$ cat config.mk
export PLATFORM = ihp-sg13g2
export DESIGN_NAME = alu_secuencial
export DESIGN_NICKNAME = d
export VERILOG_FILES = /design/src/rtl/alu_secuencial.sv
export SDC_FILE = /design/constraint.sdc
export NUM_CORES = 1
export LEC_CHECK = 0
export BUFFER_PORTS_ARGS = -buffer_cell sg13g2_buf_2
export CAP_MARGIN = 20
export CORE_MARGIN = 20
export CORE_UTILIZATION = 63
export DETAILED_ROUTE_END_ITERATION = 7
export PLACE_DENSITY = 0.84
export SETUP_SLACK_MARGIN = 0.3
export SLEW_MARGIN = 0
export SYNTH_ARGS = -nofsm -noshare
export SYNTH_HDL_FRONTEND = slang
export SYNTH_SLANG_ARGS = --single-unit
$ cat constraint.sdc
create_clock -name clk -period 4 [get_ports clk]
set_input_delay 0.8 -clock clk [delete_from_list [all_inputs] [get_ports clk]]
set_output_delay 0.8 -clock clk [all_outputs]
set_load 0.02 [all_outputs]
$ cat src/rtl/alu_secuencial.sv
// Sequential ALU: single-cycle add/sub, WIDTH-cycle shift-add multiply and restoring divide.
// Results and flags are registered and change only on the edge that enters DONE.
module alu_secuencial #(
  parameter int WIDTH = 32
) (
  input  logic             clk,
  input  logic             rst,
  input  logic             start,
  input  logic [1:0]       opCode,
  input  logic [WIDTH-1:0] a,
  input  logic [WIDTH-1:0] b,
  input  logic             ci,
  output logic [WIDTH-1:0] out,
  output logic [WIDTH-1:0] resto,
  output logic             busy,
  output logic             done,
  output logic             negativo,
  output logic             cero,
  output logic             acarreo,
  output logic             desbordamiento
);

  localparam int CW = $clog2(WIDTH + 1);

  localparam logic [1:0] OP_ADD = 2'b00;
  localparam logic [1:0] OP_SUB = 2'b01;
  localparam logic [1:0] OP_MUL = 2'b10;

  typedef enum logic [1:0] {IDLE, RUN, DONE} state_t;

  state_t           state_q, state_d;
  logic [CW-1:0]    cnt_q, cnt_d;
  logic [1:0]       op_q, op_d;
  logic [WIDTH-1:0] b_q, b_d;
  logic [WIDTH-1:0] hi_q, hi_d;
  logic [WIDTH-1:0] lo_q, lo_d;
  logic [WIDTH-1:0] out_q, out_d;
  logic [WIDTH-1:0] resto_q, resto_d;
  logic             busy_q, busy_d;
  logic             done_q, done_d;
  logic             neg_q, neg_d;
  logic             cero_q, cero_d;
  logic             carry_q, carry_d;
  logic             ovf_q, ovf_d;

  logic [WIDTH:0]   add_res, sub_res, mul_sum, div_shift, div_trial;
  logic             div_ge;
  logic [WIDTH-1:0] hi_n, lo_n;

  // One iteration of the datapath. hi/lo hold {partial product, multiplier}
  // for mul and {partial remainder, dividend/quotient} for div.
  always_comb begin
    add_res   = {1'b0, a} + {1'b0, b} + {{WIDTH{1'b0}}, ci};
    sub_res   = {1'b0, a} - {1'b0, b};
    mul_sum   = {1'b0, hi_q} + (lo_q[0] ? {1'b0, b_q} : {(WIDTH+1){1'b0}});
    div_shift = {hi_q, lo_q[WIDTH-1]};
    div_trial = div_shift - {1'b0, b_q};
    div_ge    = (div_shift >= {1'b0, b_q});
    if (op_q == OP_MUL) begin
      hi_n = mul_sum[WIDTH:1];
      lo_n = {mul_sum[0], lo_q[WIDTH-1:1]};
    end else begin
      hi_n = div_ge ? div_trial[WIDTH-1:0] : div_shift[WIDTH-1:0];
      lo_n = {lo_q[WIDTH-2:0], div_ge};
    end
  end

  always_comb begin
    state_d = state_q;
    cnt_d   = cnt_q;
    op_d    = op_q;
    b_d     = b_q;
    hi_d    = hi_q;
    lo_d    = lo_q;
    out_d   = out_q;
    resto_d = resto_q;
    carry_d = carry_q;
    ovf_d   = ovf_q;
    case (state_q)
      IDLE: begin
        if (start) begin
          op_d  = opCode;
          b_d   = b;
          hi_d  = '0;
          lo_d  = a;
          cnt_d = '0;
          if (opCode == OP_ADD) begin
            state_d = DONE;
            out_d   = add_res[WIDTH-1:0];
            resto_d = '0;
            carry_d = add_res[WIDTH];
            ovf_d   = (a[WIDTH-1] == b[WIDTH-1]) && (add_res[WIDTH-1] != a[WIDTH-1]);
          end else if (opCode == OP_SUB) begin
            state_d = DONE;
            out_d   = sub_res[WIDTH-1:0];
            resto_d = '0;
            carry_d = ~sub_res[WIDTH];
            ovf_d   = (a[WIDTH-1] != b[WIDTH-1]) && (sub_res[WIDTH-1] != a[WIDTH-1]);
          end else begin
            state_d = RUN;
          end
        end
      end
      RUN: begin
        hi_d  = hi_n;
        lo_d  = lo_n;
        cnt_d = cnt_q + 1'b1;
        if (cnt_q == CW'(WIDTH - 1)) begin
          state_d = DONE;
          out_d   = lo_n;
          resto_d = (op_q == OP_MUL) ? '0 : hi_n;
          carry_d = (op_q == OP_MUL) ? (|hi_n) : 1'b0;
          // Divide by zero falls out of the restoring loop as quotient all-ones, remainder a.
          ovf_d   = (op_q != OP_MUL) && (b_q == '0);
        end
      end
      DONE:    state_d = IDLE;
      default: state_d = IDLE;
    endcase
    neg_d  = out_d[WIDTH-1];
    cero_d = (out_d == '0);
    busy_d = (state_d != IDLE);
    done_d = (state_d == DONE);
  end

  always_ff @(posedge clk) begin
    if (rst) begin
      state_q <= IDLE;
      cnt_q   <= '0;
      op_q    <= '0;
      b_q     <= '0;
      hi_q    <= '0;
      lo_q    <= '0;
      out_q   <= '0;
      resto_q <= '0;
      busy_q  <= 1'b0;
      done_q  <= 1'b0;
      neg_q   <= 1'b0;
      cero_q  <= 1'b0;
      carry_q <= 1'b0;
      ovf_q   <= 1'b0;
    end else begin
      state_q <= state_d;
      cnt_q   <= cnt_d;
      op_q    <= op_d;
      b_q     <= b_d;
      hi_q    <= hi_d;
      lo_q    <= lo_d;
      out_q   <= out_d;
      resto_q <= resto_d;
      busy_q  <= busy_d;
      done_q  <= done_d;
      neg_q   <= neg_d;
      cero_q  <= cero_d;
      carry_q <= carry_d;
      ovf_q   <= ovf_d;
    end
  end

  assign out            = out_q;
  assign resto          = resto_q;
  assign busy           = busy_q;
  assign done           = done_q;
  assign negativo       = neg_q;
  assign cero           = cero_q;
  assign acarreo        = carry_q;
  assign desbordamiento = ovf_q;

endmodule

Yosys cells after proc, flatten, opt, wreduce, memory -nomap -nowiden
Cells that the tools add are included.
{ "totals": {"ff_bits": 176, "latch_bits": 0, "ram_bits": 0, "romBits": 0, "inputBits": 70, "output_inout_bits": 70, "elab_cells": 85, "mem_count": 0} }
{ "op_classes": {"n_addsub": 6, "mul": 0, "div": 0, "order_cmp": 1, "n_eq_ne": 13, "shifts": 0, "muxes": 37, "bitwise": 1, "reduce_logical": 13} }
{ "op_table": {"columns": ["operator", "count"], "rows": [
  ["2-to-1 mux 32 bit", 15],
  ["one-hot mux 32 bit (2 select lines)", 4],
  ["adder 32 x 32 -> 33 bit", 2],
  ["zero test 32 bit", 2],
  ["adder 33 x 1 -> 33 bit", 1],
  [">= comparator 33 x 32 -> 1 bit", 1],
  ["subtractor 32 x 32 -> 33 bit", 1],
  ["OR reduction 32 bit", 1],
  ["subtractor 32 bit", 1],
  ["one-hot mux 6 bit (2 select lines)", 1],
  ["2-to-1 mux 1 bit", 9],
  ["2-to-1 mux 2 bit", 4],
  ["adder 6 x 1 -> 6 bit (second input constant)", 1],
  ["== test 6 x 5 -> 1 bit (second input constant)", 1],
  ["2-to-1 mux 6 bit", 1],
  ["!= test 2 bit (second input constant)", 3],
  ["== test 2 x 1 -> 1 bit (second input constant)", 2],
  ["== test 2 bit (second input constant)", 2],
  ["zero test 2 bit", 2],
  ["one-hot mux 1 bit (2 select lines)", 2],
  ["one-hot mux 2 bit (2 select lines)", 1],
  ["AND reduction 2 bit", 2],
  ["AND reduction 4 bit", 1],
  ["nonzero test 2 bit", 2],
  ["5 further kinds", 9]
]} }

Depth between registers and ports, before layout
Gate-level depths: netlist (run 1).
{ "depth": {"word_depth": 7, "mapped_depth": 23, "depth_no_buf": 18} }

Least setup slack after synthesis (run 1)
No wires, ideal clock.
{ "synth_timing": {"kind": "input-to-reg", "startpoint": "in b[1]", "endpoint": "reg cero_q (netlist: cero)", "setup_ns": 0.136, "arrival_ns": 3.164, "required_time_ns": 3.864, "slack_ns": 0.700, "cell_stages": 22, "path_buffers": 5, "path_cell_list": "buf_4 nand2b_1 a221oi_1 buf_2 o21ai_1 or3_1 nand3_1 buf_2 a21o_1 buf_2 nand3_1 a21o_1 buf_1 mux2_1 xnor2_1 a221oi_1 nand4_1 or4_1 nor4_2 and4_1 nand4_1 nor4_2"} }
{ "synth_via": {"elab_chain_cells": 6, "word_cells_on_any_way": 8, "cone_classes": "3 x add/sub; 4 x mux; 1 x reduce/logical"} }
{ "synth_rtl": {"columns": ["element", "line_no", "source"], "rows": [
  ["from (decl)", "11", "input logic [WIDTH-1:0] b,"],
  ["adder 32 x 32 -> 33 bit or subtractor 32 x 32 -> 33 bit (tied branches)", "53, 54", null],
  ["adder 33 x 1 -> 33 bit or 2-to-1 mux 32 bit (tied branches)", "53, 93", null],
  ["2-to-1 mux 32 bit (*)", "87", "if (opCode == OP_ADD) begin"],
  ["2-to-1 mux 32 bit (*)", "81", "if (start) begin"],
  ["one-hot mux 32 bit (2 select lines) (*)", "79", "case (state_q)"],
  ["zero test 32 bit (*)", "121", "cero_d = (out_d == '0);"],
  ["to (signal assigned)", "154", "cero_q <= cero_d;"],
  ["to (decl)", "42", "logic cero_q, cero_d;"]
]} }
Mark *: on every way between the ends. The rest lies on a longest branch, timed or not.
A chain may end at the register's enable or synchronous reset.

Worst setup path in the final report (run 1)
{ "layout_timing": {"startpoint": "reg hi_q[6]", "endpoint": "reg carry_q (netlist: acarreo)"} }
{ "layout_via": {"elab_chain_cells": 7, "word_cells_on_any_way": 9, "cone_classes": "2 x add/sub; 1 x order compare; 5 x mux; 1 x reduce/logical"} }
{ "layout_rtl": {"columns": ["element", "line_no", "source"], "rows": [
  ["from (decl)", "35", "logic [WIDTH-1:0] hi_q, hi_d;"],
  ["from (signal assigned)", "147", "hi_q <= hi_d;"],
  ["subtractor 32 bit or >= comparator 33 x 32 -> 1 bit (tied branches)", "57, 58", null],
  ["2-to-1 mux 32 bit", "63", "hi_n = div_ge ? div_trial[WIDTH-1:0] : div_shift[WIDTH-1:0];"],
  ["2-to-1 mux 32 bit (*)", "59", "if (op_q == OP_MUL) begin"],
  ["OR reduction 32 bit (*)", "112", "carry_d = (op_q == OP_MUL) ? (|hi_n) : 1'b0;"],
  ["2-to-1 mux 1 bit (*)", "112", null],
  ["2-to-1 mux 1 bit (*)", "108", "if (cnt_q == CW'(WIDTH - 1)) begin"],
  ["one-hot mux 1 bit (2 select lines) (*)", "79", null],
  ["to (signal assigned)", "155", "carry_q <= carry_d;"],
  ["to (decl)", "43", "logic carry_q, carry_d;"]
]} }
Mark *: on every way between the ends. The rest lies on a longest branch, timed or not. The select of a mux whose other input is x is not followed.

==> out/qor.yml, run 1 <==
syn_area_mm2: 0.0299
crit_start: "hi_q[6]"
hold_path_class: "reg -> reg"
rsz0062_at_grt: "false"
drv_fanout: 1
routed_wl_um: 74700
area_growth_pct: 10.2
netlist_instances: 2405
n_antenna_cell: 0
synth_ff_type: "dfrbpq_1"
root_buffer: "buf_8"
synthSimpleGateAreaFrac: 0.292
clockPowerShare: 0.334
path_clk_slew_ns: 0.03
antenna_left: 0
start_util: 0.650
yosys_warnings: 1
gr-usage-metal2: 0.368
dr_wl_metal4_um: 7450
metal3WireLength_um: 31600
metal3_usage: 0.219
power.density_mw_per_mm2: 165
max_clock_freq_ghz: 0.284
cp_slowest_cell: "dfrbpq_1"
place.gp.congestion: 0.555
numCtsBuffers: 49
finalCriticalPeriod_ns: 3.52
drc: 0
holdWs_ns: 0.296
comb_power_share: 0.201
worstPathArrival_ns: 3.78
hp-start: "resto[20]"
p_leak_nw: 978
critPathCapture: "acarreo"
clkSinkCount: 174
worstPathMaxFanout: 6
critical-path-max-stage-delay_ns: 0.23
crit_required_ns: 4.26
syn_avg_cell_area_um2: 12.4
relSlewSlack: 0.779
status: "finished with violations"
cp-end-kind: "flip-flop"
r2r_slack_ns: 0.48
grt_overflow: 0
vdd_drop_max_mv: 10.3
rows: 56
cap_violations: 0
violations: "fanout limit"
synth_compound_area_frac: 0.201
vias_per_cell: 6.73
cpLargestDelayFamily: "simple AND/OR/NAND/NOR gates"
setup_viol: 0
wl_metal2_um: 35400
crit_chain: "nor2b_2 -> a221oi_1 -> o21ai_1 -> nand2b_1 -> and2_1 -> a221oi_1 -> buf_4 -> a21oi_2 -> nor4_2 -> nor4_2 -> a221oi_1 -> buf_2 -> buf_2 -> buf_2 -> nor2_1 -> xor2_1 -> mux2_1 -> nor4_2 -> nand4_1 -> nor4_2 -> nand4_1 -> a21o_1"
top_usage_layer: "Metal2"
grt_pass1_vias: 16800
dr.first_iter.drc_count: 1757
fin_ws_ns: 0.481
grt_pass1_wl_um: 114000
portBuffers: 139
die_h_um: 258
cp.depth: 22
synthMuxAreaShare: 0.0376
crit_top_cell: "nor4_2"
net-switching-power_mw: 1.37
post-route-period-util: 0.880
rr_endpoint: "acarreo"
grt_max_degree: 17
clk_latency_ns: 0.38
dieArea_mm2: 0.0665
finish.net_count: 2749
drtPass1Iterations: 5
tightest_slew_ns: 0.555
tap_cells: 0
coreArea_mm2: 0.0460
vias: 18100
cts_buffer_depth: 3
hold_viol: 0
reg2reg_depth: 22
fillers: 2294
critPathKind: "reg -> reg"
rr_startpoint: "hi_q[6]"
synth_comb_area_leader: "simple AND/OR/NAND/NOR gates"
sequentialPowerShare: 0.464
htree_levels: 5
intPower_mw: 4.07
use_metal4: 0.0123
dp_slack_ns: 0.244
skew_ns: 0.00991
synth-xor-area-share: 0.0825
dp_hpwl_um: 59800
die_w_um: 258
synth-seq-area-share: 0.285
netSwitchingFraction: 0.252
grt_use_total: 0.145
tritoncts: "done"
io_pins: 140
ys_types: 38
synth_seq_cells: 174
wl_per_cell_um: 27.7
post_route_cells_drive_above_1_share: 0.0836
antenna_found_initial: 0
tns_ns: 0
critPathLaunchType: "flip-flop"
worst-path-buf-inv: 4
drv_slew: 0
[worst min-delay path by stage]
stage | cells after the start | endpoint
after global placement | 2 | resto[20]
after detailed placement | 2 | resto[26]
after CTS | 2 | resto[26]
after floorplan | 2 | lo_q[27]
after global routing | 2 | resto[20]
final | 2 | resto[20]
[layer usage]
layer	vias to the layer above	part of all wire
Metal2	8269	0.47
Metal3	1171	0.42
Metal1	8642	-
Metal5	-	0.0022
Metal4	23	0.10
[worst register-to-register path: cells and delay by family (launching register included)]
kind / cells / stage delay (ns)
simple gates: 10 / 1.36
compound gates: 6 / 0.94
buf+inv: 4 / 0.56
flops: 1 / 0.23
mux: 1 / 0.17
xor+xnor: 1 / 0.13
[synth_stat cells, types with 10 or more instances]
cell / n / area, um2
a21o_1: 41 / 521
a21oi_1: 203 / 1840
a221oi_1: 53 / 769
a22oi_1: 116 / 1260
and2_1: 65 / 590
and3_1: 11 / 140
buf_1: 213 / 1550
buf_2: 56 / 508
buf_4: 17 / 247
buf_8: 10 / 236
dfrbpq_1: 174 / 8520
inv_1: 82 / 446
mux2_1: 62 / 1120
nand2_1: 263 / 1910
nand2b_1: 69 / 626
nand3_1: 50 / 454
nand4_1: 21 / 229
nor2_1: 303 / 2200
nor2b_1: 60 / 544
nor3_1: 68 / 617
nor4_1: 33 / 359
nor4_2: 10 / 218
o21ai_1: 172 / 1560
or2_1: 30 / 272
or3_1: 13 / 165
xnor2_1: 112 / 1630
xor2_1: 58 / 842
[state kept, by name (all words and copies together), names as in the netlist]
register and count:
cnt_q 6, out 32, hi_q 32, state_q 2, acarreo 1, lo_q 32
busy 1, desbordamiento 1, cero 1, b_q 32, op_q 2, resto 32
[placed cells by master (no fill, tap or decap), drive strengths merged, types with 71 or more instances in the layout]
master  synthesis  final
a21oi         207    207
tiehi           1    174
buf           297    396
dfrbpq        174    174
nor2          305    305
a22oi         116    116
xnor2         112    112
inv            85     99
o21ai         172    172
nand2         263    263
nand2b         71     71
[timing repair]
item                       CTS  global route
gates resized for setup      0             6
setup buffers                0            10
setup endpoints to repair    0             2
hold buffers                 0             0
[final cells by class]
class                           count  area [um2]  area share
Clock buffer                       49        1500      0.0456
Clock inverter                     14        76.2     0.00231
Inverter                           85         468      0.0142
Multi-Input combinational cell   1848       18400       0.556
Sequential cell                   174        8520       0.258
Tie cell                          174        1260      0.0383
Timing Repair Buffer              347        2800      0.0849
[cell families after synthesis]
family,Yosys count
multiplexers,62
XOR/XNOR,170
AND/OR/NAND/NOR,1027
flip-flops,174
other,1
AO/OA/AOI/OAI,589
buffers and inverters,382
[stage by stage]
stage	total power, mW	area [um2]	utilization	std cells
after floorplan	3.33	31200	-	2578
after global placement	3.56	31300	0.680	2618
after detailed placement	3.59	31300	0.680	2618
after CTS	5.39	32900	0.715	2681
after global routing	5.61	33000	0.717	2691
final	5.44	33000	0.717	2691
[power groups by stage]
stage               Sequential [mW]  Clock, mW  Combinational, mW
floorplan                      2.52          0              0.811
global placement               2.54          0               1.02
detailed placement             2.54          0               1.05
CTS                            2.52       1.81               1.06
global route                   2.53       1.90               1.19
finish                         2.52       1.82               1.10
(Power assumes the default switching activity.)
==> run 2, diff against run 1 <==
- GPL_TIMING_DRIVEN: default -> 0
==> run 2 against run 1 <==
  * The run still ends with fanout limit unresolved
  * Core utilization increased by 4.3 points
  * Critical path depth rose by 3
  * Count of clock-buffer cells in the layout stayed put
  * Global-route usage is 2.5 points higher
  * First-iteration DRC count rose by 14%
  * Non-clock buffer count up 199
  * Critical endpoint unchanged
  * Highest routed layer unchanged
==> out/qor.yml, run 2 (synthesis results as in run 1) <==
dieArea_mm2: 0.0665  # unchanged
portBuffers: 77  # -45%
setup_viol: 0  # unchanged
start_util: 0.650  # unchanged
drv_fanout: 1  # unchanged
hold_viol: 0  # unchanged
critPathKind: "reg -> reg"
register_area_mm2: 0.00853  # about the same
htree_levels: 5  # unchanged
path_clk_slew_ns: 0.03  # about the same
power_mw: 5.60  # +2.9%
dp_cells: 2799  # +6.9%
intPower_mw: 4.14  # +1.7%
vias_per_cell: 6.79  # +0.91%
relSlewSlack: 0.802  # +0.0232
coreArea_mm2: 0.0460  # unchanged
post-route-period-util: 0.910  # +0.0303
die_w_um: 258  # unchanged
tap_cells: 0  # unchanged
sequentialPowerShare: 0.447  # -0.017
place.gp.congestion: 0.559  # +0.68%
p_leak_nw: 879  # -10%
vias: 19600  # +8.4%
clockPowerShare: 0.325  # -0.009
cp-end-kind: "flip-flop"
net-switching-power_mw: 1.46  # +6.5%
grt_pass1_wl_um: 129000  # +13%
fin_cells: 2890  # +7.4%
cap_violations: 0  # unchanged
cts_buffer_depth: 3  # unchanged
tightest_slew_ns: 0.497  # -0.0583 ns
hold_path_class: "reg -> reg"
worstPathMaxFanout: 8  # +2
post_route_cells_drive_above_1_share: 0.0993  # +0.0157
wl_per_cell_um: 30.5  # +9.8%
critPathLaunchType: "flip-flop"
max_clock_freq_ghz: 0.275  # -3.3%
area_growth_pct: 16.9
dr.first_iter.drc_count: 2005  # +14%
hold_buffers: 0  # unchanged
grt_use_total: 0.170  # +0.0251
violations: "fanout limit"
n_antenna_cell: 0  # unchanged
crit_required_ns: 4.26  # about the same
drv_slew: 0  # unchanged
fin_util: 0.760  # +0.0434
clkSinkCount: 174  # unchanged
root_buffer: "buf_8"
numCtsBuffers: 49  # unchanged
grt_pass1_vias: 17900  # +6.2%
comb_power_share: 0.228  # +0.027
tritoncts: "done"
drtPass1Iterations: 8  # +3
status: "finished with violations"
grt_overflow: 0  # unchanged
power.density_mw_per_mm2: 160  # -3.0%
dp_hpwl_um: 71400  # +19%
tns_ns: 0  # unchanged
r2r_slack_ns: 0.36  # -0.12 ns
final_cell_mix: "buf_1 (346), nor2_1 (301), nand2_1 (263)"
finish.net_count: 2948  # +7.2%
worstPathArrival_ns: 3.90  # +0.12 ns
fillers: 2203  # -4.0%
drc: 0  # unchanged
multi_input_area_mm2: 0.0184  # +0.24%
finalCriticalPeriod_ns: 3.64  # +0.121 ns
io_pins: 140  # unchanged
rows: 56  # unchanged
die_h_um: 258  # unchanged
antenna_left: 0  # unchanged
clk_latency_ns: 0.38  # about the same
rsz0062_at_grt: "true"
routed_wl_um: 88000  # +18%
vdd_drop_max_mv: 3.66  # -64%
skew_ns: 0.00702  # -0.00289 ns
netSwitchingFraction: 0.261  # +0.00874
grt_max_degree: 17  # unchanged
antenna_found_initial: 0  # unchanged
layout_commonest_cell: "buf_1"
[run 2: area by class of cell]
cell class                      count  share of cell area
Buffer                            297              0.0739
Clock buffer                       49              0.0430
Clock inverter                     14             0.00218
Inverter                           85              0.0135
Multi-Input combinational cell   1848               0.526
Sequential cell                   174               0.244
Tie cell                          174              0.0361
Timing Repair Buffer              249              0.0617
[run 2: per-stage QoR]
stage | worst slack [ns] | hold WS, ns | cell area, um2
after floorplan | 0.700 | 0.283 | 31200
after global placement | 0.0801 | 0.284 | 31900
after detailed placement | -0.405 | 0.293 | 32900
after CTS | 0.262 | 0.301 | 34600
after global routing | 0.195 | 0.314 | 35000
final | 0.360 | 0.298 | 35000
[run 2: power groups by stage]
| stage | Clock [mW] | Sequential, mW | Combinational (mW) |
|---|---|---|---|
| after global routing | 1.88 | 2.50 | 1.37 |
| after CTS | 1.80 | 2.50 | 1.21 |
| after floorplan | 0 | 2.52 | 0.811 |
| after global placement | 0 | 2.52 | 1.10 |
| after detailed placement | 0 | 2.52 | 1.19 |
| final | 1.82 | 2.50 | 1.28 |
[run 2: what timing repair did]
action | CTS | global route
cloned | 0 | 0
gates resized for setup | 23 | 44
setup endpoints to repair | 46 | 27
pin swaps | 11 | 35
setup buffers | 7 | 21
[run 2: worst paths after layout]
kind              startpoint  cells after the start         to
setup / recovery    hi_q[11]                     25    acarreo
hold / removal     resto[31]                      2  resto[31]
setup reg to reg    hi_q[11]                     25    acarreo
hold reg to reg    resto[31]                      2  resto[31]
[run 2: worst max-delay path: stages, from the launching register on]
cell and delay, ns:
dfrbpq_1 0.17, buf_2 0.09, buf_8 0.08, buf_2 0.12, nor2b_1 0.07, nor4_1 0.20
nand3_1 0.12, buf_4 0.11, nand2_1 0.04, nand3_1 0.10, and2_1 0.12, a21o_1 0.16
a21o_1 0.15, nor4_2 0.22, a221oi_1 0.17, buf_8 0.13, buf_16 0.08, buf_8 0.09
nand2b_1 0.10, xnor2_1 0.13, mux2_2 0.18, nor4_2 0.19, nand4_1 0.23, nor4_2 0.13
nand4_1 0.20, a21o_1 0.16
[run 2: metal layers]
layer | wire length (um) | vias to the layer above | global-route usage
Metal3 | 36400 | 1664 | 0.253
Metal2 | 38300 | 8840 | 0.415
Metal5 | 440 | - | 0.000681
Metal4 | 12900 | 67 | 0.0339
Metal1 | - | 9049 | -
==> run 3, diff against run 2 <==
- ABC_CLOCK_PERIOD_IN_PS: default -> 4000
- HOLD_SLACK_MARGIN: default -> 0.15
- RECOVER_POWER: default -> 25
==> run 3 against run 2 <==
  * The flow still finishes with violations (fanout limit)
  * Clock skew is essentially flat
  * Sequential cell count is the same
  * First-iteration DRC count shrank 2.8%
  * Via count shrank 0.16%
  * Cell count is the same
  * Worst setup slack lost 0.0036 ns
  * Die area is the same
  * Wire length is essentially flat
==> out/qor.yml, run 3 (synthesis results as in run 1) <==
intPower_mw: 4.13  # about the same
cp_slowest_cell: "nand4_1"
cap_violations: 0  # unchanged
start_util: 0.650  # unchanged
crit_required_ns: 4.26  # about the same
rsz0062_at_grt: "true"
comb_power_share: 0.228  # about the same
root_buffer: "buf_8"
routed_wl_um: 88000  # about the same
htree_levels: 5  # unchanged
finish.net_count: 2948  # unchanged
worstPathMaxFanout: 8  # unchanged
io_pins: 140  # unchanged
place.gp.congestion: 0.559  # unchanged
cts_buffer_depth: 3  # unchanged
clkSinkCount: 174  # unchanged
area_growth_pct: 16.6
numCtsBuffers: 49  # unchanged
post-route-period-util: 0.911  # about the same
hold_path_class: "reg -> reg"
path_clk_slew_ns: 0.03  # about the same
max_clock_freq_ghz: 0.274  # about the same
vias: 19600  # -0.16%
vias_per_cell: 6.78  # -0.16%
post_route_cells_drive_above_1_share: 0.0810  # -0.0183
fin_util: 0.758  # -0.00213
grt_use_total: 0.170  # unchanged
n_antenna_cell: 0  # unchanged
dr.first_iter.drc_count: 1948  # -2.8%
fin_cells: 2890  # unchanged
die_w_um: 258  # unchanged
grt_max_degree: 17  # unchanged
worst-path-buf-inv: 7  # unchanged
drv_slew: 0  # unchanged
rr_startpoint: "hi_q[11]"
hold_buffers: 0  # unchanged
critical-path-max-stage-delay_ns: 0.23  # about the same
clockPowerShare: 0.325  # about the same
status: "finished with violations"
r2r_slack_ns: 0.36  # about the same
grt_pass1_vias: 17900  # unchanged
finalCriticalPeriod_ns: 3.64  # +0.00360 ns
antenna_left: 0  # unchanged
layout_commonest_cell: "buf_1"
tritoncts: "done"
netSwitchingFraction: 0.260  # about the same
vdd_drop_max_mv: 3.67  # about the same
p_leak_nw: 879  # about the same
skew_ns: 0.00725  # +0.000232 ns
grt_overflow: 0  # unchanged
min_path_cells: 2  # unchanged
drv_fanout: 1  # unchanged
violations: "fanout limit"
grt_pass1_wl_um: 129000  # unchanged
relSlewSlack: 0.805  # +0.00301
power.density_mw_per_mm2: 160  # +0.18%
dieArea_mm2: 0.0665  # unchanged
holdWs_ns: 0.294  # -0.00375 ns
dp_hpwl_um: 71400  # unchanged
cp-end-kind: "flip-flop"
drtPass1Iterations: 8  # unchanged
wl_per_cell_um: 30.5  # about the same
critPathLaunchType: "flip-flop"
final_cell_mix: "buf_1 (398), nor2_1 (302), nand2_1 (263)"
coreArea_mm2: 0.0460  # unchanged
portBuffers: 77  # unchanged
cpLargestDelayFamily: "simple AND/OR/NAND/NOR gates"
hold_end: "resto[31]"
rr_endpoint: "acarreo"
tightest_slew_ns: 0.490  # -0.00754 ns
critPathKind: "reg -> reg"
rows: 56  # unchanged
net-switching-power_mw: 1.46  # -0.18%
tap_cells: 0  # unchanged
die_h_um: 258  # unchanged
clk_latency_ns: 0.38  # about the same
sequentialPowerShare: 0.447  # about the same
antenna_found_initial: 0  # unchanged
tns_ns: 0  # unchanged
hp-start: "resto[31]"
reg2reg_depth: 25  # unchanged
drc: 0  # unchanged
worstPathArrival_ns: 3.90  # about the same
dp_cells: 2799  # unchanged
setup_viol: 0  # unchanged
hold_viol: 0  # unchanged
## run 3: cell types whose count changed in the layout (fill, tap and decap cells not counted)
cell    delta
nor2_2     -1
buf_1     +52
nor2_1     +1
buf_2     -52
## run 3: worst max path at each step
stage | start | endpoint | slack [ns] | cells past startpoint
after floorplan | b[1] | cero | 0.70 | 22
after global placement | a[0] | cero | 0.08 | 18
after detailed placement | lo_q[0] | acarreo | -0.40 | 23
after CTS | b_q[2] | acarreo | 0.26 | 24
after global routing | hi_q[21] | acarreo | 0.20 | 24
final | hi_q[11] | acarreo | 0.36 | 25
## run 3: what timing repair did
action	4_1_cts	5_1_grt
gates resized for setup	23	44
endpoints found under the setup margin	46	27
setup buffers	7	21
pin swaps	11	35
## run 3: through the flow
step | power [mW] | area, um2 | setup slack [ns]
2_1_floorplan | 3.33 | 31200 | 0.700
3_3_place_gp | 3.62 | 31900 | 0.0801
3_5_place_dp | 3.71 | 32900 | -0.405
4_1_cts | 5.51 | 34600 | 0.262
5_1_grt | 5.75 | 34900 | 0.195
6_report | 5.59 | 34900 | 0.357
## run 3: power by group through the flow
stage / Sequential, mW / Combinational (mW) / Clock (mW)
3_5_place_dp: 2.52 / 1.19 / 0
5_1_grt: 2.50 / 1.37 / 1.88
2_1_floorplan: 2.52 / 0.811 / 0
3_3_place_gp: 2.52 / 1.10 / 0
4_1_cts: 2.50 / 1.21 / 1.80
6_report: 2.50 / 1.27 / 1.82
## run 3: tightest hold or removal path, delay by kind of cell, from the launching register on
family           cells  cell delay [ns]
flip-flops           1             0.17
AND/OR/NAND/NOR      1             0.04
AO/OA/AOI/OAI        1             0.05
## run 3: routing by layer
layer	vias up	global-route usage	routed length (um)
Metal1	9055	-	-
Metal2	8840	0.415	38100
Metal3	1644	0.253	36500
Metal4	49	0.0339	13000
Metal5	-	0.000681	411
## run 3: cell type report
class	instances	area (um2)
tie cells	174	1260
multi-input cells	1848	18400
inverters	85	474
fillers	2219	11100
clock inverters	14	76.2
repair buffers	249	2060
clock buffers	49	1500
plain buffers	297	2590
flip-flops and latches	174	8530
